**src/rtl/spi_controller_if.sv**
```systemverilog
// Request/status bundle between the requester and spi_controller.
// master drives requests; slave (the controller) returns ready/busy/done.
interface spi_controller_if;
    logic       req_valid;
    logic       req_ready;
    logic       req_write;
    logic [6:0] req_addr;
    logic [7:0] req_data;
    logic       busy;
    logic       done;

    modport master (
        output req_valid, req_write, req_addr, req_data,
        input  req_ready, busy, done
    );

    modport slave (
        input  req_valid, req_write, req_addr, req_data,
        output req_ready, busy, done
    );
endinterface

```
**src/rtl/spi_controller.sv**
```systemverilog
// SPI mode-0 (CPOL=0) 16-bit write-frame originator, MSB first.
// Define SPI_CTRL_READBACK_EN to add cipo capture into rsp_data.
module spi_controller #(
    parameter int unsigned CLK_DIV = 4
) (
    input  logic             clk,
    input  logic             rst,
    spi_controller_if.slave  req,
    output logic             ncs,
    output logic             sclk,
    output logic             copi
`ifdef SPI_CTRL_READBACK_EN
    ,
    input  logic             cipo,
    output logic [7:0]       rsp_data
`endif
);

    typedef enum logic [2:0] {IDLE, SETUP, SHIFT, HOLD, GAP} state_t;

    localparam logic [7:0] DIV_LAST  = 8'(CLK_DIV - 1);
    localparam logic [7:0] DIV_READY = 8'(CLK_DIV - 2);

    state_t      state, state_nxt;
    logic [7:0]  div_cnt, div_nxt;
    logic [3:0]  bit_cnt, bit_nxt;
    logic [15:0] shreg, shreg_nxt;
    logic        ncs_nxt, sclk_nxt, copi_nxt;
    logic        ready_nxt, busy_nxt, done_nxt;
    logic        div_end;

`ifdef SPI_CTRL_READBACK_EN
    logic [7:0]  cap, cap_nxt;
    logic [7:0]  rsp_nxt;
`endif

    assign div_end = (div_cnt == DIV_LAST);

    always_ff @(posedge clk) begin
        if (rst) begin
            state         <= IDLE;
            div_cnt       <= '0;
            bit_cnt       <= '0;
            shreg         <= '0;
            ncs           <= 1'b1;
            sclk          <= 1'b0;
            copi          <= 1'b0;
            req.req_ready <= 1'b0;
            req.busy      <= 1'b0;
            req.done      <= 1'b0;
`ifdef SPI_CTRL_READBACK_EN
            cap           <= '0;
            rsp_data      <= '0;
`endif
        end else begin
            state         <= state_nxt;
            div_cnt       <= div_nxt;
            bit_cnt       <= bit_nxt;
            shreg         <= shreg_nxt;
            ncs           <= ncs_nxt;
            sclk          <= sclk_nxt;
            copi          <= copi_nxt;
            req.req_ready <= ready_nxt;
            req.busy      <= busy_nxt;
            req.done      <= done_nxt;
`ifdef SPI_CTRL_READBACK_EN
            cap           <= cap_nxt;
            rsp_data      <= rsp_nxt;
`endif
        end
    end

    // shreg holds the bits still to be sent after the one currently on copi.
    always_comb begin
        state_nxt = state;
        div_nxt   = div_cnt + 8'd1;
        bit_nxt   = bit_cnt;
        shreg_nxt = shreg;
        ncs_nxt   = ncs;
        sclk_nxt  = sclk;
        copi_nxt  = copi;
        ready_nxt = req.req_ready;
        busy_nxt  = req.busy;
        done_nxt  = 1'b0;
`ifdef SPI_CTRL_READBACK_EN
        cap_nxt   = cap;
        rsp_nxt   = rsp_data;
`endif

        case (state)
            IDLE: begin
                div_nxt   = '0;
                ready_nxt = 1'b1;
                if (req.req_valid && req.req_ready) begin
                    shreg_nxt = {req.req_addr, req.req_data, 1'b0};
                    copi_nxt  = req.req_write;
                    ncs_nxt   = 1'b0;
                    busy_nxt  = 1'b1;
                    ready_nxt = 1'b0;
                    bit_nxt   = '0;
                    state_nxt = SETUP;
                end
            end
            SETUP: begin
                if (div_end) begin
                    div_nxt   = '0;
                    sclk_nxt  = 1'b1;
                    state_nxt = SHIFT;
                end
            end
            SHIFT: begin
                if (div_end) begin
                    div_nxt = '0;
                    if (!sclk) begin
                        sclk_nxt = 1'b1;
                    end else begin
                        sclk_nxt = 1'b0;
`ifdef SPI_CTRL_READBACK_EN
                        if (bit_cnt[3])
                            cap_nxt = {cap[6:0], cipo};
`endif
                        if (bit_cnt == 4'd15) begin
                            copi_nxt  = 1'b0;
                            state_nxt = HOLD;
                        end else begin
                            copi_nxt  = shreg[15];
                            shreg_nxt = {shreg[14:0], 1'b0};
                            bit_nxt   = bit_cnt + 4'd1;
                        end
                    end
                end
            end
            HOLD: begin
                if (div_end) begin
                    div_nxt   = '0;
                    ncs_nxt   = 1'b1;
                    done_nxt  = 1'b1;
                    state_nxt = GAP;
`ifdef SPI_CTRL_READBACK_EN
                    rsp_nxt   = cap;
`endif
                end
            end
            GAP: begin
                // Ready is raised for the last gap cycle so a held request
                // is accepted exactly 34*CLK_DIV cycles after the previous one.
                if (div_cnt == DIV_READY) begin
                    div_nxt   = '0;
                    ready_nxt = 1'b1;
                    busy_nxt  = 1'b0;
                    state_nxt = IDLE;
                end
            end
            default: state_nxt = IDLE;
        endcase
    end

endmodule

```
**src/flat_wrapper.sv**
```systemverilog
// flat-port wrapper written by rule: the top's interface ports become plain ports
module spi_controller_flat 
#(
    parameter int unsigned CLK_DIV = 4
)
  (clk, rst, ncs, sclk, copi, req_req_valid, req_req_write, req_req_addr, req_req_data, req_req_ready, req_busy, req_done);
  spi_controller_if req_i ();
  input  logic clk;
  input  logic rst;
  output logic ncs;
  output logic sclk;
  output logic copi;
  input wire logic [$bits(req_i.req_valid)-1:0] req_req_valid;
  input wire logic [$bits(req_i.req_write)-1:0] req_req_write;
  input wire logic [$bits(req_i.req_addr)-1:0] req_req_addr;
  input wire logic [$bits(req_i.req_data)-1:0] req_req_data;
  output wire logic [$bits(req_i.req_ready)-1:0] req_req_ready;
  output wire logic [$bits(req_i.busy)-1:0] req_busy;
  output wire logic [$bits(req_i.done)-1:0] req_done;
  assign req_i.req_valid = req_req_valid;
  assign req_i.req_write = req_req_write;
  assign req_i.req_addr = req_req_addr;
  assign req_i.req_data = req_req_data;
  assign req_req_ready = req_i.req_ready;
  assign req_busy = req_i.busy;
  assign req_done = req_i.done;
  spi_controller #(.CLK_DIV(CLK_DIV)) u_core (.clk(clk), .rst(rst), .req(req_i), .ncs(ncs), .sclk(sclk), .copi(copi));
endmodule
```
**config.mk**
```make
export PLATFORM = asap7
export DESIGN_NAME = spi_controller_flat
export DESIGN_NICKNAME = d
export VERILOG_FILES = /design/src/rtl/spi_controller_if.sv /design/src/rtl/spi_controller.sv /design/src/flat_wrapper.sv
export SDC_FILE = /design/constraint.sdc
export NUM_CORES = 1
export LEC_CHECK = 0
export ABC_CLOCK_PERIOD_IN_PS = 200
export BUFFER_PORTS_ARGS = -buffer_cell BUFx2_ASAP7_75t_R
export CAP_MARGIN = 20
export CELL_PAD_IN_SITES_DETAIL_PLACEMENT = 0
export CELL_PAD_IN_SITES_GLOBAL_PLACEMENT = 1
export CORE_MARGIN = 0.75
export CORE_UTILIZATION = 35
export CORNER = BC
export CTS_CLUSTER_SIZE = 30
export DETAILED_ROUTE_END_ITERATION = 16
export GPL_TIMING_DRIVEN = 0
export HOLD_SLACK_MARGIN = 8.0
export PLACE_DENSITY_LB_ADDON = 0.1
export REMOVE_ABC_BUFFERS = 1
export SETUP_SLACK_MARGIN = 40.0
export SLEW_MARGIN = 15
export SYNTH_ARGS = -nofsm -noshare
export SYNTH_HDL_FRONTEND = slang
export SYNTH_SLANG_ARGS = --single-unit
export TNS_END_PERCENT = 5
```
**constraint.sdc**
```tcl
# times in ps, capacitances in fF
create_clock -name clk -period 200 [get_ports clk]
set_input_delay 30 -clock clk [delete_from_list [all_inputs] [get_ports clk]]
set_output_delay 30 -clock clk [all_outputs]
set_load 2 [all_outputs]
```
==> out/results.ini, run 1 <==
[detailed_routing]
routed_wl_um = 547
detail-route-antenna-nets = 0
wl_per_cell_um = 1.79
drc = 0
drt-initial-drc-count = 40
num_vias = 2065
detail_route.wirelength.m2_um = 228
firstDrtPassIters = 2
wl_m3_um = 260
avgViaCountPerCell = 6.77
wl_m4_um = 35

[worst_setup_path]
reg2reg_from = u_core.state[0]$_SDFFE_PP0P_
arrival_ps = 215
r2r_end = u_core.bit_cnt[0]$_SDFFE_PP0P_
crit_fanout = 6
cp_data_required_time_ps = 227
r2r_setup_slack_ps = 12
r2r_cells = 6
start_kind = flip-flop
critical_path_class = reg -> reg
end_kind = flip-flop

[synthesis]
yosysMostFrequentCell = DFFHQNx1
synth_area_per_cell_sq_um = 0.137
synth_cell_type_count = 32
synth_area_leader_cell = DFFHQNx1
netlist_top_cells_area = DFFHQNx1 38%, AOI211x1 9.4%, OA211x2 8.4%, NAND2x1 7.2%, AND3x1 4.4%
yosys-top-cells-count = 36 x DFFHQNx1, 23 x NAND2x1, 20 x OA211x2, 16 x INVx1, 15 x AOI211x1
synthCells = 203
ys_warn_count = 1
async_reset_ff_share_pct = 0
synth-seq-cells = 36
ys_seq_area_share_pct = 37.8
syn_area_sq_um = 27.8
synth_top_area_share_pct = 37.8
synth_ff_type = DFFHQNx1

[sta]
tightest_slew_ps = 88.7
drv_slew = 0
relSlewSlack_pct = 72.3
min_period_over_period_pct = 94.1
clock.fmax_ghz = 5.32
layout_min_cycle_time_ps = 188
finalSetupViolCount = 0
skew_ps = 3.41
hold_viol = 0
rsz0062_at_grt = true

[global_route]
grt_pass1_wl_um = 897
grt_overflow = 0
grt_pass1_vias = 1969
grt_max_degree = 22
globalRouteTotalUtil_pct = 6.37

[floorplanning]
ios = 25
die_x_um = 10.4
initial_core_util_pct = 36.3
num_rows = 32
coreArea_sq_um = 76.5
die_h_um = 10.4
die-area_sq_um = 108

[finish]
fin_nets = 259
diodes = 0
area_delta_synth_final_pct = 18.7
final_area_sq_um = 33.0
fillers = 424
drive_gt1_share_pct = 45.2
fin_cells = 305

[pwr]
p_leak_nw = 20.7
power.density_mw_per_mm2 = 28200
vdd_drop_max_mv = 4.94

[worst_hold_path]
holdPathStages = 3
holdPathEnd = u_core.shreg[1]$_SDFFE_PP0P_
hp-start = req_req_data[0]
hold_path.class = in -> reg

[clocking]
cts_buffers = 5
clk_path_buf_depth = 2
htree_levels = 2
clock-root-buffer = BUFx2
cts_tree = built
path_clk_slew_ps = 26
cts_sinks = 36
clk_latency_ps = 39

[place]
portBuffers = 24
dp_hpwl_um = 346
gp_congestion = 0.536
placed_cells = 280
placed_cell_area_sq_um = 30.4

[flow_run]
cap_violations = 0

[outcome]
status = finished, final reports clean

how the worst max path moves through the flow:
stage	from	end	slack [ps]
floorplan	u_core.state[2]$_SDFFE_PP0P_	u_core.copi$_SDFFE_PP0P_	-41
global placement	u_core.state[2]$_SDFFE_PP0P_	u_core.copi$_SDFFE_PP0P_	-65
detailed placement	u_core.state[2]$_SDFFE_PP0P_	u_core.copi$_SDFFE_PP0P_	-66
CTS	u_core.state[0]$_SDFFE_PP0P_	u_core.bit_cnt[0]$_SDFFE_PP0P_	14
global route	u_core.state[0]$_SDFFE_PP0P_	u_core.bit_cnt[0]$_SDFFE_PP0P_	9
finish	u_core.state[0]$_SDFFE_PP0P_	u_core.bit_cnt[0]$_SDFFE_PP0P_	12
cells by family (layout without fill, tap and decap cells):
| family | Yosys count | after routing | share of synthesized area, % |
|---|---|---|---|
| and+or+nand+nor | 79 | 80 | 26.4 |
| xor gates and xnor gates | 3 | 3 | 1.73 |
| AOI/OAI and AO/OA | 57 | 58 | 27.3 |
| DFF | 36 | 36 | 37.8 |
| buffers and inverters | 28 | 64 | 6.87 |
layout by cell type (no fill, tap or decap), types with 3 or more instances in the layout:
master    synthesis  routed
NAND2x1          23      22
OR4x1             5       5
AOI21x1           3       3
AND2x2           10      10
OR3x1             8       7
INVx1            16      15
AND3x1           14      13
DFFHQNx1         36      28
XOR2x2            3       3
DFFHQNx2          0       8
BUFx2             5      29
AO21x1            7       7
OA211x2          20      20
AOI211x1         15      15
NOR2x1            5       5
OAI21x1           3       3
BUFx3             3      14
OR2x2             5       5
layout make-up:
class                      count  area (sq um)  area share (%)
inverter                      16         0.714            2.17
clock buffer                   7         0.598            1.81
timing repair buffer          40          3.35            10.2
clock inverter                 1        0.0729           0.221
multi-input combinational    141          15.8            47.8
tap                           64          1.87            5.66
sequential                    36          10.6            32.2
worst max-delay path, stage by stage (launching register included):
cell and delay, ps:
DFFHQNx2 55, BUFx6f 18, NAND2x2 6, OR4x1 30, AO221x2 32, OR3x1 24
AOI21x1 8
per-layer routing:
| layer | vias to the layer above | global-route usage (%) | share of wire [%] |
|---|---|---|---|
| M5 | 0 | 2.62 | 4.2 |
| M4 | 25 | 2.00 | 6.4 |
| M3 | 107 | 12.4 | 48 |
| M1 | 809 | - | - |
| M2 | 1124 | 14.0 | 42 |
| M7 | - | 0 | 0 |
| M6 | 0 | 0 | 0 |
sequential cells by signal, summed over array words and instances, names as in the netlist:
register              cells
u_core.req.busy           1
u_core.copi               1
u_core.state              3
u_core.ncs                1
u_core.sclk               1
u_core.div_cnt            8
u_core.req.done           1
u_core.req.req_ready      1
u_core.bit_cnt            4
u_core.shreg             15
repair_timing:
action                     in CTS  in global routing
setup buffers                  13                  2
hold buffers                    0                  0
pin swaps                       7                  1
cloned                          2                  0
resized for setup              16                  1
setup endpoints to repair      31                 35
report_power, final:
group,internal (mW),switching (mW)
combinational,0.192,0.184
clock,0.0605,0.0964
sequential,0.355,0.0426
per-stage QoR:
step	utilization, %	total power [mW]	setup slack, ps	setup TNS (ps)	hold slack [ps]
finish	43.1	0.930	11.9	0	15.5
global route	43.1	0.962	9.36	0	13.4
CTS	42.9	0.932	14.4	0	14.3
detailed placement	39.8	0.738	-66.1	-991	39.3
global placement	39.5	0.725	-65.0	-994	39.3
floorplan	-	0.675	-40.8	-531	24.7
No activity file was read; power rests on OpenSTA's default activity.
==> run 2, diff against run 1 <==
--- a/config.mk
+++ b/config.mk
@@ -10,7 +10,7 @@
 export CAP_MARGIN = 20
 export CELL_PAD_IN_SITES_DETAIL_PLACEMENT = 0
 export CELL_PAD_IN_SITES_GLOBAL_PLACEMENT = 1
-export CORE_MARGIN = 0.75
+export CORE_MARGIN = 0.5
 export CORE_UTILIZATION = 35
 export CORNER = BC
 export CTS_CLUSTER_SIZE = 30
==> run 2 against run 1 <==
  * Largest cell class unchanged
  * Sequential power is 1% lower
  * Critical path depth is the same
  * Via count about the same
==> out/results.ini, run 2 (same netlist as run 1, synthesis figures left out) <==
[detailed_routing]
detail-route-antenna-nets = 0
drt-initial-drc-count = 41
detail_route.wirelength.m2_um = 228
drc = 0
avgViaCountPerCell = 6.70
wl_per_cell_um = 1.79
wl_m4_um = 32
routed_wl_um = 551
firstDrtPassIters = 4
num_vias = 2063
wl_m3_um = 272

[pwr]
vdd_drop_max_mv = 4.32
p_leak_nw = 21.4
power.density_mw_per_mm2 = 28000

[clocking]
cts_tree = built
htree_levels = 2
cts_sinks = 36
clk_latency_ps = 38
cts_buffers = 5
cts-hold-fix-buffers = 0
clk_path_buf_depth = 2
clock-root-buffer = BUFx2
path_clk_slew_ps = 24

[worst_hold_path]
hold_path.class = in -> reg
hp-start = req_req_data[0]

[place]
portBuffers = 24
gp_congestion = 0.526
dp_hpwl_um = 350

[floorplanning]
die_x_um = 9.91
initial_core_util_pct = 36.3
num_rows = 32
coreArea_sq_um = 76.5
die-area_sq_um = 98.2
ios = 25
die_h_um = 9.91

[sta]
finalSetupTns_ps = 0
rsz0062_at_grt = true
layout_min_cycle_time_ps = 186
min_period_over_period_pct = 93.0
skew_ps = 2.69
finalSetupViolCount = 0
drv_slew = 0
hold_viol = 0
relSlewSlack_pct = 72.8
hold_slack_ps = 15.6
clock.fmax_ghz = 5.38
tightest_slew_ps = 86.9

[global_route]
grt_overflow = 0
grt_pass1_wl_um = 911
grt_pass1_vias = 1990
grt_max_degree = 22
globalRouteTotalUtil_pct = 7.31

[finish]
top_register = u_core.shreg
final_common_cell = BUFx2
largest_reg_flops = 15
most-common-layout-cells = 31 x BUFx2, 29 x DFFHQNx1, 22 x NAND2x1
diodes = 0
fin_nets = 262
area_delta_synth_final_pct = 19.8
largestRegisters = u_core.shreg (15), u_core.div_cnt (8), u_core.bit_cnt (4)
drive_gt1_share_pct = 45.5

[worst_setup_path]
critPathBufInv = 1
slowest_delay_ps = 56
critical_path_class = reg -> reg
arrival_ps = 227
crit_fanout = 6
reg2reg_from = u_core.state[0]$_SDFFE_PP0P_
crit_path_top_delay_cell = DFFHQNx2
start_kind = flip-flop
critPathTopFamily = compound AO/OA/AOI/OAI gates
startpoint = u_core.state[0]$_SDFFE_PP0P_
end_kind = flip-flop
cp_data_required_time_ps = 241
path_cells = BUFx6f, XOR2x2, AND2x2, AO222x2, OA211x2, AO21x1
r2r_setup_slack_ps = 14

[outcome]
status = finished, final reports clean

[flow_run]
cap_violations = 0

## run 2: cell types whose count changed in the layout (fill, tap and decap cells not counted), sizes merged
cell  change
INV       -1
BUF       +4
## run 2: metal layers
metal  global-route usage, %  vias to the layer above  part of all wire (%)
M7                         0                        -                     0
M6                         0                        0                     0
M5                      2.41                        0                   3.3
M4                      2.19                       20                   5.8
M3                      14.4                       89                    49
M2                      16.7                     1139                    41
M1                         -                      815                     -
## run 2: final timing paths
| check | end | depth (start not counted) |
|---|---|---|
| max | u_core.state[1]$_SDFFE_PP0P_ | 6 |
| min | u_core.shreg[1]$_SDFFE_PP0P_ | 3 |
| max reg2reg | u_core.state[1]$_SDFFE_PP0P_ | 6 |
| min reg2reg | u_core.shreg[7]$_SDFFE_PP0P_ | 1 |
## run 2: final cells by class
| cell class | instances | area [sq um] |
|---|---|---|
| well taps | 64 | 1.87 |
| multi-input cells | 141 | 15.8 |
| fillers | 409 | 43.2 |
| inverters | 16 | 0.714 |
| repair buffers | 43 | 3.73 |
| clock buffers | 8 | 0.627 |
| flip-flops and latches | 36 | 10.6 |
## run 2: repair_timing
action | in CTS | in global routing
gates cloned | 2 | 0
setup buffers | 15 | 3
pin swaps | 5 | 4
resized for setup | 15 | 4
setup endpoints to repair | 31 | 35
## run 2: through the flow
stage	util [%]	cells	power [mW]	area, sq um	worst slack (ps)
floorplan	-	191	0.675	26.6	-40.8
global placement	39.5	279	0.725	30.2	-65.0
detailed placement	39.8	280	0.739	30.4	-66.1
CTS	43.1	305	0.926	33.0	13.6
global route	43.5	308	0.961	33.3	10.7
finish	43.5	308	0.931	33.3	14.0
## run 2: where the power goes
part / internal [mW] / switching, mW
clock: 0.0584 / 0.0909
sequential: 0.355 / 0.0387
combinational: 0.198 / 0.190
total: 0.611 / 0.320
## run 2: worst reg2reg max path: cells and delay by family (launching register included)
kind | cells | stage delay [ps]
buf+inv | 1 | 20
xor+xnor | 1 | 20
simple gates | 1 | 15
compound gates | 3 | 77
flops | 1 | 56
==> run 3, diff against run 2 <==
--- a/config.mk
+++ b/config.mk
@@ -10,7 +10,7 @@
 export CAP_MARGIN = 20
 export CELL_PAD_IN_SITES_DETAIL_PLACEMENT = 0
 export CELL_PAD_IN_SITES_GLOBAL_PLACEMENT = 1
-export CORE_MARGIN = 0.5
+export CORE_MARGIN = 1
 export CORE_UTILIZATION = 35
 export CORNER = BC
 export CTS_CLUSTER_SIZE = 30
==> run 3 against run 2 <==
  * Total power up 1.3%
  * Wire length down 1.1%
  * Sequential cell count unchanged
  * Largest power group unchanged
==> out/results.ini, run 3 (same netlist as run 1, synthesis figures left out) <==
[worst_setup_path]
critPathTopFamily = simple AND/OR/NAND/NOR gates
start_kind = flip-flop
end_kind = flip-flop
arrival_ps = 215
critPathBufInv = 1
crit_fanout = 7
path_cells = BUFx6f, NAND2x2, OR4x1, AO221x2, OR3x1, AOI21x1
slowest_delay_ps = 56
cp_data_required_time_ps = 226
crit_path_top_delay_cell = DFFHQNx2
critical_path_class = reg -> reg

[floorplanning]
die_h_um = 10.9
initial_core_util_pct = 36.3
die_x_um = 10.9
coreArea_sq_um = 76.5
num_rows = 32
die-area_sq_um = 119
ios = 25

[global_route]
grt_overflow = 0
grt_max_degree = 22
globalRouteTotalUtil_pct = 5.90
grt_pass1_vias = 1931
gr-usage-m2_pct = 13.6
grt_use_m3_pct = 11.1
grtUsagem4_pct = 1.84
top_usage_layer = M2
grt_pass1_wl_um = 920

[pwr]
power.density_mw_per_mm2 = 28700
p_sw_share_pct = 33.6
seqPwrFrac_pct = 41.7
vdd_drop_max_mv = 4.60
p_leak_nw = 20.4
p_int_uw = 627
p_comb_share_pct = 41.1
netSwitchingPower_uw = 317
clkPwrFrac_pct = 17.2

[finish]
fin_nets = 257
fin_cells = 302
diodes = 0
area_delta_synth_final_pct = 18.0
post-route-util_pct = 42.9
drive_gt1_share_pct = 43.7
largest_reg_flops = 15
most-common-layout-cells = 30 x BUFx2, 28 x DFFHQNx1, 22 x NAND2x1
top_register = u_core.shreg
final_common_cell = BUFx2
largestRegisters = u_core.shreg (15), u_core.div_cnt (8), u_core.bit_cnt (4)

[clocking]
clk_path_buf_depth = 2
clk_latency_ps = 38
clock-root-buffer = BUFx2
htree_levels = 2
cts_buffers = 5
cts_sinks = 36
cts_tree = built
path_clk_slew_ps = 24
cts-hold-fix-buffers = 0

[place]
placed_cells = 280
gp_congestion = 0.538
portBuffers = 24
dp_hpwl_um = 355

[sta]
relSlewSlack_pct = 72.4
tightest_slew_ps = 88.3
skew_ps = 2.74
hold_viol = 0
clock.fmax_ghz = 5.29
layout_min_cycle_time_ps = 189
rsz0062_at_grt = true
drv_slew = 0
min_period_over_period_pct = 94.6
finalSetupViolCount = 0
finalSetupTns_ps = 0

[outcome]
status = finished, final reports clean

[detailed_routing]
drc = 0
num_vias = 2019
wl_per_cell_um = 1.80
firstDrtPassIters = 4
avgViaCountPerCell = 6.69
detail-route-antenna-nets = 0
drt-initial-drc-count = 58
routed_wl_um = 545

[worst_hold_path]
hold_path.class = in -> reg

[flow_run]
cap_violations = 0

-- run 3: cell types whose count changed in the layout (fill, tap and decap cells not counted) --
cell / before / now
DFFHQNx1: 29 / 28
AND4x2: 2 / 1
AND3x2: 1 / 0
BUFx3: 15 / 11
AND3x1: 13 / 14
DFFHQNx2: 7 / 8
OR3x4: 2 / 1
BUFx4f: 1 / 0
BUFx12: 1 / 2
OR3x2: 0 / 1
AND4x1: 1 / 2
BUFx2: 31 / 30
BUFx6f: 3 / 2
-- run 3: path summary, 6_finish.rpt --
path	from	slack, ps	end	depth (start not counted)
max	u_core.state[0]$_SDFFE_PP0P_	11	u_core.bit_cnt[0]$_SDFFE_PP0P_	6
min	req_req_data[0]	16	u_core.shreg[1]$_SDFFE_PP0P_	3
min reg2reg	u_core.shreg[5]$_SDFFE_PP0P_	40	u_core.shreg[5]$_SDFFE_PP0P_	1
max reg2reg	u_core.state[0]$_SDFFE_PP0P_	11	u_core.bit_cnt[0]$_SDFFE_PP0P_	6
-- run 3: tightest hold or removal path: stages --
cell	delay, ps
BUFx2	11
AO22x1	14
AND2x2	13
-- run 3: area by class of cell --
type	count	area [sq um]
repair buffers	38	3.24
clock buffers	7	0.671
multi-input cells	141	15.7
well taps	64	1.87
inverters	16	0.714
flip-flops and latches	36	10.6
fillers	386	43.7
-- run 3: stage by stage --
step / setup slack, ps / cell area (sq um) / power [mW] / hold slack [ps]
floorplan: -40.8 / 26.6 / 0.675 / 24.7
global placement: -65.1 / 30.2 / 0.725 / 39.3
detailed placement: -65.7 / 30.4 / 0.738 / 39.5
CTS: 12.6 / 32.8 / 0.947 / 15.2
global route: 7.19 / 32.8 / 0.977 / 14.2
finish: 10.8 / 32.8 / 0.943 / 16.2
-- run 3: power by group through the flow --
stage	logic, mW	registers (mW)	clock network (mW)
6_report	0.388	0.393	0.162
5_1_grt	0.407	0.397	0.172
4_1_cts	0.388	0.393	0.165
3_5_place_dp	0.325	0.413	0
3_3_place_gp	0.313	0.412	0
2_1_floorplan	0.269	0.406	0
-- run 3: routing by layer --
layer,share of wire [%],wire [um]
M6,0,0
M5,4.4,24
M2,42,229
M4,5.5,30
M7,0,0
M3,48,260
-- run 3: what timing repair did --
| action | CTS | global route |
|---|---|---|
| cloned | 2 | 0 |
| setup endpoints to repair | 31 | 35 |
| gates resized for setup | 14 | 0 |
| pin swaps | 6 | 0 |
| setup buffers | 13 | 0 |
